## src/rtl/dff_mem_arbiter_if.sv

```systemverilog
// Requester and RAM-side bus bundle for dff_mem_arbiter.
// Two requester ports (a_*, b_*) plus the single RAM access port (mem_*).
interface dff_mem_arbiter_if #(
    parameter int unsigned ADDR_W = 4,
    parameter int unsigned DATA_W = 8
);
    logic              a_req;
    logic              a_we;
    logic [ADDR_W-1:0] a_addr;
    logic [DATA_W-1:0] a_wdata;
    logic              a_gnt;
    logic              a_rvalid;
    logic [DATA_W-1:0] a_rdata;

    logic              b_req;
    logic              b_we;
    logic [ADDR_W-1:0] b_addr;
    logic [DATA_W-1:0] b_wdata;
    logic              b_gnt;
    logic              b_rvalid;
    logic [DATA_W-1:0] b_rdata;

    logic              mem_ce_n;
    logic              mem_lr_n;
    logic [ADDR_W-1:0] mem_addr;
    logic [DATA_W-1:0] mem_wdata;
    logic [DATA_W-1:0] mem_rdata;

    // Arbiter side.
    modport slave (
        input  a_req, a_we, a_addr, a_wdata,
        output a_gnt, a_rvalid, a_rdata,
        input  b_req, b_we, b_addr, b_wdata,
        output b_gnt, b_rvalid, b_rdata,
        output mem_ce_n, mem_lr_n, mem_addr, mem_wdata,
        input  mem_rdata
    );

    // Requester / RAM side.
    modport master (
        output a_req, a_we, a_addr, a_wdata,
        input  a_gnt, a_rvalid, a_rdata,
        output b_req, b_we, b_addr, b_wdata,
        input  b_gnt, b_rvalid, b_rdata,
        input  mem_ce_n, mem_lr_n, mem_addr, mem_wdata,
        output mem_rdata
    );
endinterface

```

## src/rtl/dff_mem_arbiter.sv

```systemverilog
// Two-port arbiter/sequencer for the 16-byte DFF register-file RAM; all outputs registered.
// Define DFF_MEM_RR_EN for round-robin arbitration; otherwise fixed priority A over B.
module dff_mem_arbiter #(
    parameter int unsigned ADDR_W = 4,
    parameter int unsigned DATA_W = 8
) (
    input  logic                  clk,
    input  logic                  rst,
    dff_mem_arbiter_if.slave      bus,
    output logic                  busy
);
    typedef enum logic [1:0] {StIdle, StIssue, StRdWait, StDone} state_e;

    state_e            state_q, state_d;
    logic              owner_q, owner_d;  // 1 = B owns the current access
    logic              a_gnt_q, a_gnt_d, b_gnt_q, b_gnt_d;
    logic              a_rvalid_q, a_rvalid_d, b_rvalid_q, b_rvalid_d;
    logic [DATA_W-1:0] a_rdata_q, a_rdata_d, b_rdata_q, b_rdata_d;
    logic              ce_n_q, ce_n_d, lr_n_q, lr_n_d;
    logic [ADDR_W-1:0] addr_q, addr_d;
    logic [DATA_W-1:0] wdata_q, wdata_d;
    logic              busy_q, busy_d;
    logic              pick_b;
    logic              win_we;

`ifdef DFF_MEM_RR_EN
    logic prio_b_q, prio_b_d;  // 1 = B wins a tie

    assign pick_b = bus.b_req & (~bus.a_req | prio_b_q);

    always_ff @(posedge clk or posedge rst) begin
        if (rst) prio_b_q <= 1'b0;
        else     prio_b_q <= prio_b_d;
    end

    always_comb begin
        prio_b_d = prio_b_q;
        if (state_q == StIdle && (bus.a_req || bus.b_req)) prio_b_d = ~pick_b;
    end
`else
    assign pick_b = bus.b_req & ~bus.a_req;
`endif

    assign win_we = pick_b ? bus.b_we : bus.a_we;

    always_comb begin
        state_d    = state_q;
        owner_d    = owner_q;
        a_gnt_d    = 1'b0;
        b_gnt_d    = 1'b0;
        a_rvalid_d = 1'b0;
        b_rvalid_d = 1'b0;
        a_rdata_d  = a_rdata_q;
        b_rdata_d  = b_rdata_q;
        ce_n_d     = 1'b1;
        lr_n_d     = 1'b1;
        addr_d     = addr_q;
        wdata_d    = wdata_q;
        unique case (state_q)
            StIdle: begin
                if (bus.a_req || bus.b_req) begin
                    owner_d = pick_b;
                    addr_d  = pick_b ? bus.b_addr : bus.a_addr;
                    wdata_d = pick_b ? bus.b_wdata : bus.a_wdata;
                    lr_n_d  = ~win_we;
                    ce_n_d  = win_we;
                    a_gnt_d = ~pick_b;
                    b_gnt_d = pick_b;
                    state_d = StIssue;
                end
            end
            // lr_n_q low here marks the current access as a write.
            StIssue:  state_d = lr_n_q ? StRdWait : StIdle;
            StRdWait: begin
                if (owner_q) begin
                    b_rdata_d  = bus.mem_rdata;
                    b_rvalid_d = 1'b1;
                end else begin
                    a_rdata_d  = bus.mem_rdata;
                    a_rvalid_d = 1'b1;
                end
                state_d = StDone;
            end
            StDone:   state_d = StIdle;
            default:  state_d = StIdle;
        endcase
        busy_d = (state_d != StIdle);
    end

    always_ff @(posedge clk or posedge rst) begin
        if (rst) begin
            state_q    <= StIdle;
            owner_q    <= 1'b0;
            a_gnt_q    <= 1'b0;
            b_gnt_q    <= 1'b0;
            a_rvalid_q <= 1'b0;
            b_rvalid_q <= 1'b0;
            a_rdata_q  <= '0;
            b_rdata_q  <= '0;
            ce_n_q     <= 1'b1;
            lr_n_q     <= 1'b1;
            addr_q     <= '0;
            wdata_q    <= '0;
            busy_q     <= 1'b0;
        end else begin
            state_q    <= state_d;
            owner_q    <= owner_d;
            a_gnt_q    <= a_gnt_d;
            b_gnt_q    <= b_gnt_d;
            a_rvalid_q <= a_rvalid_d;
            b_rvalid_q <= b_rvalid_d;
            a_rdata_q  <= a_rdata_d;
            b_rdata_q  <= b_rdata_d;
            ce_n_q     <= ce_n_d;
            lr_n_q     <= lr_n_d;
            addr_q     <= addr_d;
            wdata_q    <= wdata_d;
            busy_q     <= busy_d;
        end
    end

    assign bus.a_gnt     = a_gnt_q;
    assign bus.b_gnt     = b_gnt_q;
    assign bus.a_rvalid  = a_rvalid_q;
    assign bus.b_rvalid  = b_rvalid_q;
    assign bus.a_rdata   = a_rdata_q;
    assign bus.b_rdata   = b_rdata_q;
    assign bus.mem_ce_n  = ce_n_q;
    assign bus.mem_lr_n  = lr_n_q;
    assign bus.mem_addr  = addr_q;
    assign bus.mem_wdata = wdata_q;
    assign busy          = busy_q;
endmodule

```

## src/flat_wrapper.sv

```systemverilog
// flat-port wrapper written by rule: the top's interface ports become plain ports
module dff_mem_arbiter_flat 
#(
    parameter int unsigned ADDR_W = 4,
    parameter int unsigned DATA_W = 8
)
  (clk, rst, busy, bus_a_req, bus_a_we, bus_a_addr, bus_a_wdata, bus_a_gnt, bus_a_rvalid, bus_a_rdata, bus_b_req, bus_b_we, bus_b_addr, bus_b_wdata, bus_b_gnt, bus_b_rvalid, bus_b_rdata, bus_mem_ce_n, bus_mem_lr_n, bus_mem_addr, bus_mem_wdata, bus_mem_rdata);
  dff_mem_arbiter_if #(.ADDR_W(ADDR_W), .DATA_W(DATA_W)) bus_i ();
  input  logic clk;
  input  logic rst;
  output logic busy;
  input wire logic [$bits(bus_i.a_req)-1:0] bus_a_req;
  input wire logic [$bits(bus_i.a_we)-1:0] bus_a_we;
  input wire logic [$bits(bus_i.a_addr)-1:0] bus_a_addr;
  input wire logic [$bits(bus_i.a_wdata)-1:0] bus_a_wdata;
  output wire logic [$bits(bus_i.a_gnt)-1:0] bus_a_gnt;
  output wire logic [$bits(bus_i.a_rvalid)-1:0] bus_a_rvalid;
  output wire logic [$bits(bus_i.a_rdata)-1:0] bus_a_rdata;
  input wire logic [$bits(bus_i.b_req)-1:0] bus_b_req;
  input wire logic [$bits(bus_i.b_we)-1:0] bus_b_we;
  input wire logic [$bits(bus_i.b_addr)-1:0] bus_b_addr;
  input wire logic [$bits(bus_i.b_wdata)-1:0] bus_b_wdata;
  output wire logic [$bits(bus_i.b_gnt)-1:0] bus_b_gnt;
  output wire logic [$bits(bus_i.b_rvalid)-1:0] bus_b_rvalid;
  output wire logic [$bits(bus_i.b_rdata)-1:0] bus_b_rdata;
  output wire logic [$bits(bus_i.mem_ce_n)-1:0] bus_mem_ce_n;
  output wire logic [$bits(bus_i.mem_lr_n)-1:0] bus_mem_lr_n;
  output wire logic [$bits(bus_i.mem_addr)-1:0] bus_mem_addr;
  output wire logic [$bits(bus_i.mem_wdata)-1:0] bus_mem_wdata;
  input wire logic [$bits(bus_i.mem_rdata)-1:0] bus_mem_rdata;
  assign bus_i.a_req = bus_a_req;
  assign bus_i.a_we = bus_a_we;
  assign bus_i.a_addr = bus_a_addr;
  assign bus_i.a_wdata = bus_a_wdata;
  assign bus_a_gnt = bus_i.a_gnt;
  assign bus_a_rvalid = bus_i.a_rvalid;
  assign bus_a_rdata = bus_i.a_rdata;
  assign bus_i.b_req = bus_b_req;
  assign bus_i.b_we = bus_b_we;
  assign bus_i.b_addr = bus_b_addr;
  assign bus_i.b_wdata = bus_b_wdata;
  assign bus_b_gnt = bus_i.b_gnt;
  assign bus_b_rvalid = bus_i.b_rvalid;
  assign bus_b_rdata = bus_i.b_rdata;
  assign bus_mem_ce_n = bus_i.mem_ce_n;
  assign bus_mem_lr_n = bus_i.mem_lr_n;
  assign bus_mem_addr = bus_i.mem_addr;
  assign bus_mem_wdata = bus_i.mem_wdata;
  assign bus_i.mem_rdata = bus_mem_rdata;
  dff_mem_arbiter #(.ADDR_W(ADDR_W), .DATA_W(DATA_W)) u_core (.clk(clk), .rst(rst), .bus(bus_i), .busy(busy));
endmodule
```

## config.mk

```make
export PLATFORM = asap7
export DESIGN_NAME = dff_mem_arbiter_flat
export DESIGN_NICKNAME = d
export VERILOG_FILES = /design/src/rtl/dff_mem_arbiter_if.sv /design/src/rtl/dff_mem_arbiter.sv /design/src/flat_wrapper.sv
export SDC_FILE = /design/constraint.sdc
export NUM_CORES = 1
export LEC_CHECK = 0
export ABC_CLOCK_PERIOD_IN_PS = 246
export BUFFER_PORTS_ARGS = -buffer_cell BUFx3_ASAP7_75t_R
export CAP_MARGIN = 20
export CORE_MARGIN = 3
export CORE_UTILIZATION = 52
export CORNER = TC
export DETAILED_ROUTE_END_ITERATION = 16
export PLACE_DENSITY_LB_ADDON = 0.05
export SKIP_CTS_REPAIR_TIMING = 1
export SLEW_MARGIN = 40
export SYNTH_ARGS = -nofsm -noshare
export SYNTH_HDL_FRONTEND = slang
export SYNTH_SLANG_ARGS = --single-unit
```

## constraint.sdc

```tcl
# times in ps, capacitances in fF
create_clock -name clk -period 246 [get_ports clk]
set_clock_uncertainty 20 [all_clocks]
set_input_delay 49.2 -clock clk [delete_from_list [all_inputs] [get_ports clk]]
set_output_delay 49.2 -clock clk [all_outputs]
set_load 3 [all_outputs]
```

; ---- Word level (Yosys, flattened, before mapping)
; Cells that the tools add are included.
[op_classes]
eq_ne = 3
n_mux = 18
n_bitwise = 5
n_reduce_logical = 6
[op_table]
columns = operator, count
row1 = $mux 1, 13
row2 = $mux 8, 1
row3 = $pmux 2 s4, 1
row4 = $reduce_and 2->1, 3
row5 = $eq 2x2->1 const B, 2
row6 = $mux 2, 2
row7 = $mux 4, 1
row8 = $not 1->1, 4
row9 = $eq 2x1->1 const B, 1
row10 = $logic_not 2->1, 1
row11 = $reduce_bool 2->1, 1
row12 = $and 1x1->1, 1
row13 = $logic_or 1x1->1, 1
[word_totals]
reg_bits = 38
output_inout_bits = 35

; ---- Longest topological paths before layout
; Gate-level depths: netlist of run 1.
[depth]
word_depth = 6
mapped_depth = 5
depth_no_buf = 3

; ---- Least setup slack after synthesis of run 1
; No wires, ideal clock.
[synth_path]
path_type = reg2reg
start = register u_core.state_q[0]
end = register u_core.a_rdata_q[0], in the netlist u_core.bus.a_rdata[0]
arrival_ps = 186.6
slack_ps = 14.3
stages_incl_launch_ff = 5
n_path_buf = 1
path_cell_list = DFFASRHQNx1 > INVx1 > OR3x1 > BUFx2 > AOI21x1
[synth_between]
elab_chain_len = 2
[synth_lines]
columns = element, line
row1 = from (decl), dff_mem_arbiter.sv:14  ; state_e state_q, state_d;
row2 = from (signal assigned), dff_mem_arbiter.sv:92  ; state_q <= StIdle;
row3 = from (signal assigned), dff_mem_arbiter.sv:106  ; state_q <= state_d;
row4 = $eq 2x2->1, dff_mem_arbiter.sv:59  ; unique case (state_q)
row5 = $reduce_and 2->1 (no line), -
row6 = to (signal assigned), dff_mem_arbiter.sv:112  ; a_rdata_q <= a_rdata_d;
row7 = to (decl), dff_mem_arbiter.sv:18  ; logic [DATA_W-1:0] a_rdata_q, a_rdata_d, b_rdata_q, b_rdata_d;
; Every way passes these cells.
; A chain may end at the register's enable or synchronous reset.

; ---- Final worst setup path of run 1
[layout_path]
start = register u_core.state_q[0]
end = register u_core.a_rdata_q[4], in the netlist u_core.bus.a_rdata[4]
; The elaborated chain is that of the path after synthesis.

==> results.yml, run 1 <==
status:
  outcome: "completed"
worst_setup_path:
  crit_arrival_ps: 249
  r2r_cells: 4
  cp_num_cells: 4
  endpoint_kind: "flop"
  worst_ep_required_time_ps: 259
  path_class: "reg2reg"
  critPathSlowestCell: "DFFASRHQNx1"
  cp.buffers_inverters: 2
  cp_max_fo: 13
  crit_family: "flip-flops"
  crit_path_start_kind: "flop"
  cp_cell_sequence: "BUFx3 -> INVx1 -> OR3x2 -> AOI21x1"
  cpPeakStageDelay_ps: 72
synthesis:
  syn_area_sq_um: 29.0
  synth.distinct_cells: 22
  synthFlopType: "DFFASRHQNx1"
  avgSynthCellArea_sq_um: 0.144
  ys_ff_latch: 38
  synth_top_area_share_pct: 49.6
  ys_seq_area_share_pct: 49.6
  ys_warn_count: 1
  synthCells: 201
  async_flop_share_pct: 100
  yosys.area.top_type: "DFFASRHQNx1"
  post-synth-top-count-cell: "INVx1"
  synth_area_leaders: "DFFASRHQNx1 (50%), OA31x2 (9.0%), INVx1 (7.4%), OA21x2 (7.4%), AND3x1 (4.8%)"
  synthTopCellsByCount: "INVx1 (49), DFFASRHQNx1 (38), OA21x2 (21)"
placed_design:
  placed_cell_area_sq_um: 38.1
  hpwl_um: 597
  place.gp.congestion: 0.531
  place_inst: 358
  numPortBuffers: 72
cts:
  clockBufferDepth: 2
  path_clk_slew_ps: 35
  cts_tree: "built"
  cts.sinks: 38
  cts_made_buffers: 5
  ctsRootBufferMaster: "BUFx2"
  clock_tree.htree_level_count: 2
  clock_latency_ps: 53
final_layout:
  nNetsFinal: 357
  diodes: 0
  drive_above_1_share_pct: 45.3
  fillers: 279
  design_area_sq_um: 39.5
  finalNonFillerCells: 372
  area_delta_synth_final_pct: 36.1
sta:
  fin_crit_ps: 236
  whs_ps: 5.28
  setup_violations: 0
  maxSlewHeadroom_pct: 62.3
  fmax_ghz: 4.24
  setup_tns_ps: 0
  hold_viol: 0
  fin_crit_sh_pct: 96.0
  rsz0062_at_grt: "no"
  worstMarginPinSlew_ps: 121
  maxSlewViolCount: 0
hold_path:
  worstHoldPathType: "in2reg"
  whs_path_depth: 3
global_routing:
  grt.overflow.total: 0
  grt_max_degree: 17
  track_usage_pct: 4.82
  grt_pass1_wl_um: 1090
  grt_pass1_vias: 2002
detailed_routing:
  ant_nets: 0
  wirelength_um: 726
  vias: 2179
  vias_per_cell: 5.86
  avgRoutedWirePerCell_um: 1.95
  firstDrtPassIters: 2
  drtIter0Drc: 55
  drc: 0
power_and_ir_drop:
  powerDensity_mw_per_mm2: 26200
  total_power_mw: 1.03
  peakVddDrop_v: 0.00655
  p_leak_nw: 27.6
floorplanning:
  rows: 26
  io_pins: 73
  floorplan.initialDensity_pct: 55.9
  die_area_sq_um: 181
  die_y_um: 13.5
  die_w_um: 13.5
  design.core.area_sq_um: 51.9
run:
  drv_cap: 0
-- layout by cell type, fill, tap and decap left out --
cell         count
OA31x2          12
OR3x1            2
NAND3x1          1
DFFASRHQNx1     38
BUFx8            1
NAND2x1          2
OA21x2          21
INVx1           49
OA211x2          1
BUFx6f           2
OR3x2            1
BUFx2           10
OR4x1            8
BUFx3           82
TIEHIx1         38
OR2x2           12
AOI21x1          9
AND3x1          16
OAI21x1          2
INVx2            1
AND4x1           8
AND2x2           1
NOR2x1           1
AO21x1           1
BUFx10           1
-- metrics by stage --
stage / utilization, % / setup WS (ps)
2_1_floorplan: - / 14.3
3_3_place_gp: 73.3 / 8.76
3_5_place_dp: 73.3 / 3.94
4_1_cts: 74.9 / 0.606
5_1_grt: 76.0 / 1.87
6_report: 76.0 / 9.88
-- final cells by class --
class	instances	area, sq um	area share [%]
sequential	38	14.4	36.5
multi-input combinational	98	11.1	28.2
clock buffer	8	0.816	2.07
timing repair buffer	88	7.76	19.6
tie	38	1.66	4.21
tap	52	1.52	3.84
inverter	50	2.20	5.58
-- cells by family (layout without fill, tap and decap cells) --
| logic type | count (synthesis) | count (layout) | synth area share, % |
|---|---|---|---|
| buffers and inverters | 64 | 146 | 11.9 |
| and+or+nand+nor | 52 | 52 | 16.7 |
| AOI/OAI and AO/OA | 46 | 46 | 21.6 |
| DFF | 38 | 38 | 49.6 |
| other | 1 | 38 | 0.151 |
-- worst min-delay path, stage by stage --
cell and delay (ps):
BUFx3 12, AND3x1 27, OAI21x1 10
-- layer usage --
layer  vias to the layer above  track usage (%)  wire [um]
M7                           -                0          0
M6                           0                0          0
M5                           0             3.06         82
M4                          54             3.60        116
M3                         147             7.90        288
M2                        1132             9.49        238
M1                         846                -          -
-- sequential cells by signal, summed over array words and instances, names as in the netlist --
| name | cells |
|---|---|
| u_core.bus.mem_lr_n | 1 |
| u_core.bus.b_rvalid | 1 |
| u_core.bus.a_gnt | 1 |
| u_core.bus.a_rdata | 8 |
| u_core.bus.mem_wdata | 8 |
| u_core.owner_q | 1 |
| u_core.bus.b_gnt | 1 |
| u_core.bus.a_rvalid | 1 |
| u_core.bus.mem_addr | 4 |
| u_core.state_q | 2 |
| u_core.bus.mem_ce_n | 1 |
| u_core.bus.b_rdata | 8 |
| u_core.busy | 1 |
-- worst paths after layout --
path	startpoint	to	slack, ps
min reg2reg	u_core.bus.a_rdata[2]$_DFFE_PP0P_	u_core.bus.a_rdata[2]$_DFFE_PP0P_	36
max in group asynchronous	rst	u_core.bus.b_rvalid$_DFF_PP0_	112
max	u_core.state_q[0]$_DFF_PP0_	u_core.bus.a_rdata[4]$_DFFE_PP0P_	10
min in group asynchronous	rst	u_core.state_q[0]$_DFF_PP0_	13
min	bus_b_we	u_core.bus.mem_lr_n$_DFF_PP1_	5
max reg2reg	u_core.state_q[0]$_DFF_PP0_	u_core.bus.a_rdata[4]$_DFFE_PP0P_	10
-- report_power, final --
part           switching (mW)  internal (mW)  total (mW)
registers              0.0381          0.310       0.348
logic                   0.289          0.284       0.573
clock network          0.0566         0.0551       0.112
total                   0.384          0.648        1.03
No activity file was read; power rests on OpenSTA's default activity.
==> inputs of run 2 (changes only) <==
--- a/config.mk
+++ b/config.mk
@@ -9,7 +9,7 @@
 export BUFFER_PORTS_ARGS = -buffer_cell BUFx3_ASAP7_75t_R
 export CAP_MARGIN = 20
 export CORE_MARGIN = 3
-export CORE_UTILIZATION = 52
+export CORE_UTILIZATION = 38
 export CORNER = TC
 export DETAILED_ROUTE_END_ITERATION = 16
 export PLACE_DENSITY_LB_ADDON = 0.05
==> results.yml, run 2 (synthesized netlist as in run 1, its figures left out) <==
final_layout:
  nNetsFinal: 356
  final_common_cell: "BUFx3"
  finalNonFillerCells: 381
  diodes: 0
  drive_above_1_share_pct: 45.1
  area_delta_synth_final_pct: 35.8
  layout_common_cells: "BUFx3 (83), INVx1 (49), DFFASRHQNx1 (38), TIEHIx1 (38), OA21x2 (21)"
worst_setup_path:
  crit_path_start_kind: "flop"
  r2r-end: "u_core.bus.b_rdata[6]$_DFFE_PP0P_"
  cp.buffers_inverters: 1
  cpPeakStageDelay_ps: 71
  r2r_start: "u_core.state_q[0]$_DFF_PP0_"
  path_class: "reg2reg"
  critPathSlowestCell: "DFFASRHQNx1"
  worst_ep_required_time_ps: 262
  cp_max_fo: 13
  r2r_slack_ps: 14
  crit_arrival_ps: 248
  r2r_cells: 3
  cp_cell_sequence: "BUFx3 -> AND3x1 -> OA21x2"
  endpoint_kind: "flop"
  crit_family: "flip-flops"
floorplanning:
  die_y_um: 14.7
  die_area_sq_um: 217
  io_pins: 73
  floorplan.initialDensity_pct: 39.9
  die_w_um: 14.7
  rows: 31
  design.core.area_sq_um: 72.8
hold_path:
  whs_path_depth: 2
  worstHoldPathType: "in2reg"
  min_to: "u_core.bus.a_gnt$_DFF_PP0_"
  min_from: "bus_a_req"
placed_design:
  pre_cts_ws_ps: 3.92
  place_inst: 370
  numPortBuffers: 72
  place.gp.congestion: 0.517
  hpwl_um: 613
detailed_routing:
  vias_per_cell: 5.33
  avgRoutedWirePerCell_um: 1.92
  firstDrtPassIters: 4
  vias: 2030
  ant_nets: 0
  wirelength_um: 730
  drtIter0Drc: 49
  drc: 0
sta:
  hold_viol: 0
  maxSlewViolCount: 0
  worstMarginPinSlew_ps: 94.5
  fin_crit_sh_pct: 94.3
  whs_ps: 5.95
  fin_crit_ps: 232
  maxSlewHeadroom_pct: 70.5
  setup_violations: 0
  rsz0062_at_grt: "no"
  setup_tns_ps: 0
  setup_slack_ps: 13.9
  fmax_ghz: 4.31
power_and_ir_drop:
  peakVddDrop_v: 0.00482
  powerDensity_mw_per_mm2: 25300
  total_power_mw: 0.997
  p_leak_nw: 27.0
run:
  drv_cap: 0
cts:
  clock_tree.htree_level_count: 2
  ctsRootBufferMaster: "BUFx2"
  cts.sinks: 38
  cts_tree: "built"
  path_clk_slew_ps: 34
  clock_latency_ps: 51
  clockBufferDepth: 2
  cts_made_buffers: 5
global_routing:
  grt.overflow.total: 0
  grt_pass1_vias: 2018
  grt_max_degree: 21
  track_usage_pct: 4.04
  grt_pass1_wl_um: 1080
status:
  outcome: "completed"
-- run 2: routing by layer --
metal | vias up | global-route usage, % | wire (um)
M2 | 1041 | 7.74 | 270
M6 | 0 | 0 | 0
M5 | 0 | 2.69 | 81
M1 | 844 | - | -
M4 | 45 | 2.92 | 91
M7 | - | 0 | 0
M3 | 100 | 6.79 | 286
-- run 2: worst max path at each step --
stage,startpoint,to,slack [ps],cells past startpoint
after detailed placement,u_core.state_q[0]$_DFF_PP0_,u_core.bus.a_rdata[1]$_DFFE_PP0P_,4,4
after global routing,u_core.state_q[0]$_DFF_PP0_,u_core.bus.b_rdata[6]$_DFFE_PP0P_,5,3
after global placement,u_core.state_q[0]$_DFF_PP0_,u_core.bus.a_rdata[6]$_DFFE_PP0P_,8,4
final,u_core.state_q[0]$_DFF_PP0_,u_core.bus.b_rdata[6]$_DFFE_PP0P_,14,3
after CTS,u_core.state_q[0]$_DFF_PP0_,u_core.bus.a_rdata[1]$_DFFE_PP0P_,0.5,4
after floorplan,u_core.state_q[0]$_DFF_PP0_,u_core.bus.a_rdata[0]$_DFFE_PP0P_,14,4
-- run 2: through the flow --
stage	cell area (sq um)	utilization (%)
floorplan	30.6	-
global placement	38.6	53.0
CTS	39.2	53.8
detailed placement	38.6	53.0
finish	39.4	54.2
global route	39.4	54.2
-- run 2: layout make-up --
cell class	count	area (sq um)
Multi-Input combinational cell	98	11.1
Tie cell	38	1.66
Timing Repair Buffer	87	7.63
Sequential cell	38	14.4
Tap cell	62	1.81
Inverter	50	2.20
Fill cell	436	33.4
Clock buffer	7	0.510
Clock inverter	1	0.0729
-- run 2: power breakdown --
group	internal [mW]	switching [mW]
clock	0.0303	0.0568
sequential	0.310	0.0368
combinational	0.279	0.285
==> inputs of run 3 (changes only) <==
--- a/config.mk
+++ b/config.mk
@@ -13,6 +13,7 @@
 export CORNER = TC
 export DETAILED_ROUTE_END_ITERATION = 16
 export PLACE_DENSITY_LB_ADDON = 0.05
+export REMOVE_ABC_BUFFERS = 1
 export SKIP_CTS_REPAIR_TIMING = 1
 export SLEW_MARGIN = 40
 export SYNTH_ARGS = -nofsm -noshare
==> results.yml, run 3 (synthesized netlist as in run 1, its figures left out) <==
placed_design:
  place.gp.congestion: 0.523
  place_inst: 366
  placed_cell_area_sq_um: 38.3
  hpwl_um: 601
  numPortBuffers: 72
floorplanning:
  design.core.area_sq_um: 72.8
  rows: 31
  die_y_um: 14.7
  io_pins: 73
  die_area_sq_um: 217
  die_w_um: 14.7
  floorplan.initialDensity_pct: 39.9
sta:
  rsz0062_at_grt: "no"
  setup_violations: 0
  hold_viol: 0
  worstMarginPinSlew_ps: 93.6
  whs_ps: 3.47
  fin_crit_sh_pct: 94.5
  maxSlewViolCount: 0
  maxSlewHeadroom_pct: 70.8
  fin_crit_ps: 233
  setup_tns_ps: 0
  fmax_ghz: 4.30
final_layout:
  finalNonFillerCells: 382
  design_area_sq_um: 39.7
  diodes: 0
  area_delta_synth_final_pct: 36.8
  multiInputGateArea_sq_um: 11.1
  nNetsFinal: 358
  fillers: 420
  drive_above_1_share_pct: 45.6
  regArea_sq_um: 14.4
  final_common_cell: "BUFx3"
  layout_common_cells: "BUFx3 (82), INVx1 (49), DFFASRHQNx1 (38), TIEHIx1 (38), OA21x2 (21)"
cts:
  clock_latency_ps: 51
  cts_tree: "built"
  clock_tree.htree_level_count: 2
  cts_made_buffers: 5
  clockBufferDepth: 2
  cts.sinks: 38
  path_clk_slew_ps: 32
  ctsRootBufferMaster: "BUFx2"
worst_setup_path:
  r2r_slack_ps: 13
  r2r_start: "u_core.state_q[0]$_DFF_PP0_"
  crit_path_start_kind: "flop"
  crit_start: "u_core.state_q[0]$_DFF_PP0_"
  worst_ep_required_time_ps: 274
  r2r_cells: 3
  path_class: "reg2reg"
  crit_arrival_ps: 261
  r2r-end: "u_core.bus.mem_wdata[1]$_DFFE_PP0P_"
  cp_max_fo: 14
  endpoint_kind: "flop"
run:
  drv_cap: 0
detailed_routing:
  ant_nets: 0
  drtIter0Drc: 40
  drc: 0
  avgRoutedWirePerCell_um: 1.93
  vias: 2156
  vias_per_cell: 5.64
  firstDrtPassIters: 2
  wirelength_um: 736
global_routing:
  grt_pass1_wl_um: 1080
  track_usage_pct: 4.08
  grt.overflow.total: 0
  grt_pass1_vias: 2030
  grt_max_degree: 39
hold_path:
  min_from: "bus_a_req"
  min_to: "u_core.bus.a_gnt$_DFF_PP0_"
  worstHoldPathType: "in2reg"
  whs_path_depth: 2
power_and_ir_drop:
  peakVddDrop_v: 0.00493
  p_leak_nw: 27.5
  powerDensity_mw_per_mm2: 25700
  total_power_mw: 1.02
status:
  outcome: "completed"
[run 3: worst max path at each step]
stage / end / slack, ps / cells past startpoint
detailed placement: u_core.bus.mem_addr[0]$_DFFE_PP0P_ / -11 / 3
CTS: u_core.bus.mem_wdata[5]$_DFFE_PP0P_ / -15 / 3
global placement: u_core.bus.mem_wdata[6]$_DFFE_PP0P_ / -8 / 3
floorplan: u_core.bus.a_rdata[0]$_DFFE_PP0P_ / -29 / 3
global route: u_core.bus.mem_wdata[5]$_DFFE_PP0P_ / 7 / 3
finish: u_core.bus.mem_wdata[1]$_DFFE_PP0P_ / 13 / 3
[run 3: power breakdown]
group | internal (mW) | total [mW] | switching [mW] | leakage, nW
logic | 0.297 | 0.587 | 0.290 | 20.1
registers | 0.310 | 0.348 | 0.0381 | 7.00
clock network | 0.0287 | 0.0834 | 0.0546 | 0.477
[run 3: layout make-up]
type                    count  share of cell area, %
clock buffers               7                   1.29
inverters                  50                   5.55
multi-input cells          98                   28.1
flip-flops and latches     38                   36.3
well taps                  62                   4.55
tie cells                  38                   4.19
repair buffers             89                   20.1
[run 3: per-layer routing]
metal	routed length [um]	GRT usage, %	vias to the layer above
M1	-	-	847
M2	233	6.77	1145
M3	316	7.63	126
M4	129	3.73	38
M5	56	2.11	0
M6	0	0	0
M7	0	0	-
[run 3: critical path: stages, from the launching register on]
cell and delay (ps):
DFFASRHQNx1 80, OA211x2 68, OR2x2 34, OA31x2 26
[run 3: metrics by stage]
step                util [%]  worst slack (ps)
floorplan                  -             -29.0
global placement        52.6             -7.70
detailed placement      52.6             -11.3
CTS                     53.3             -14.6
global route            54.6              7.39
finish                  54.6              13.4
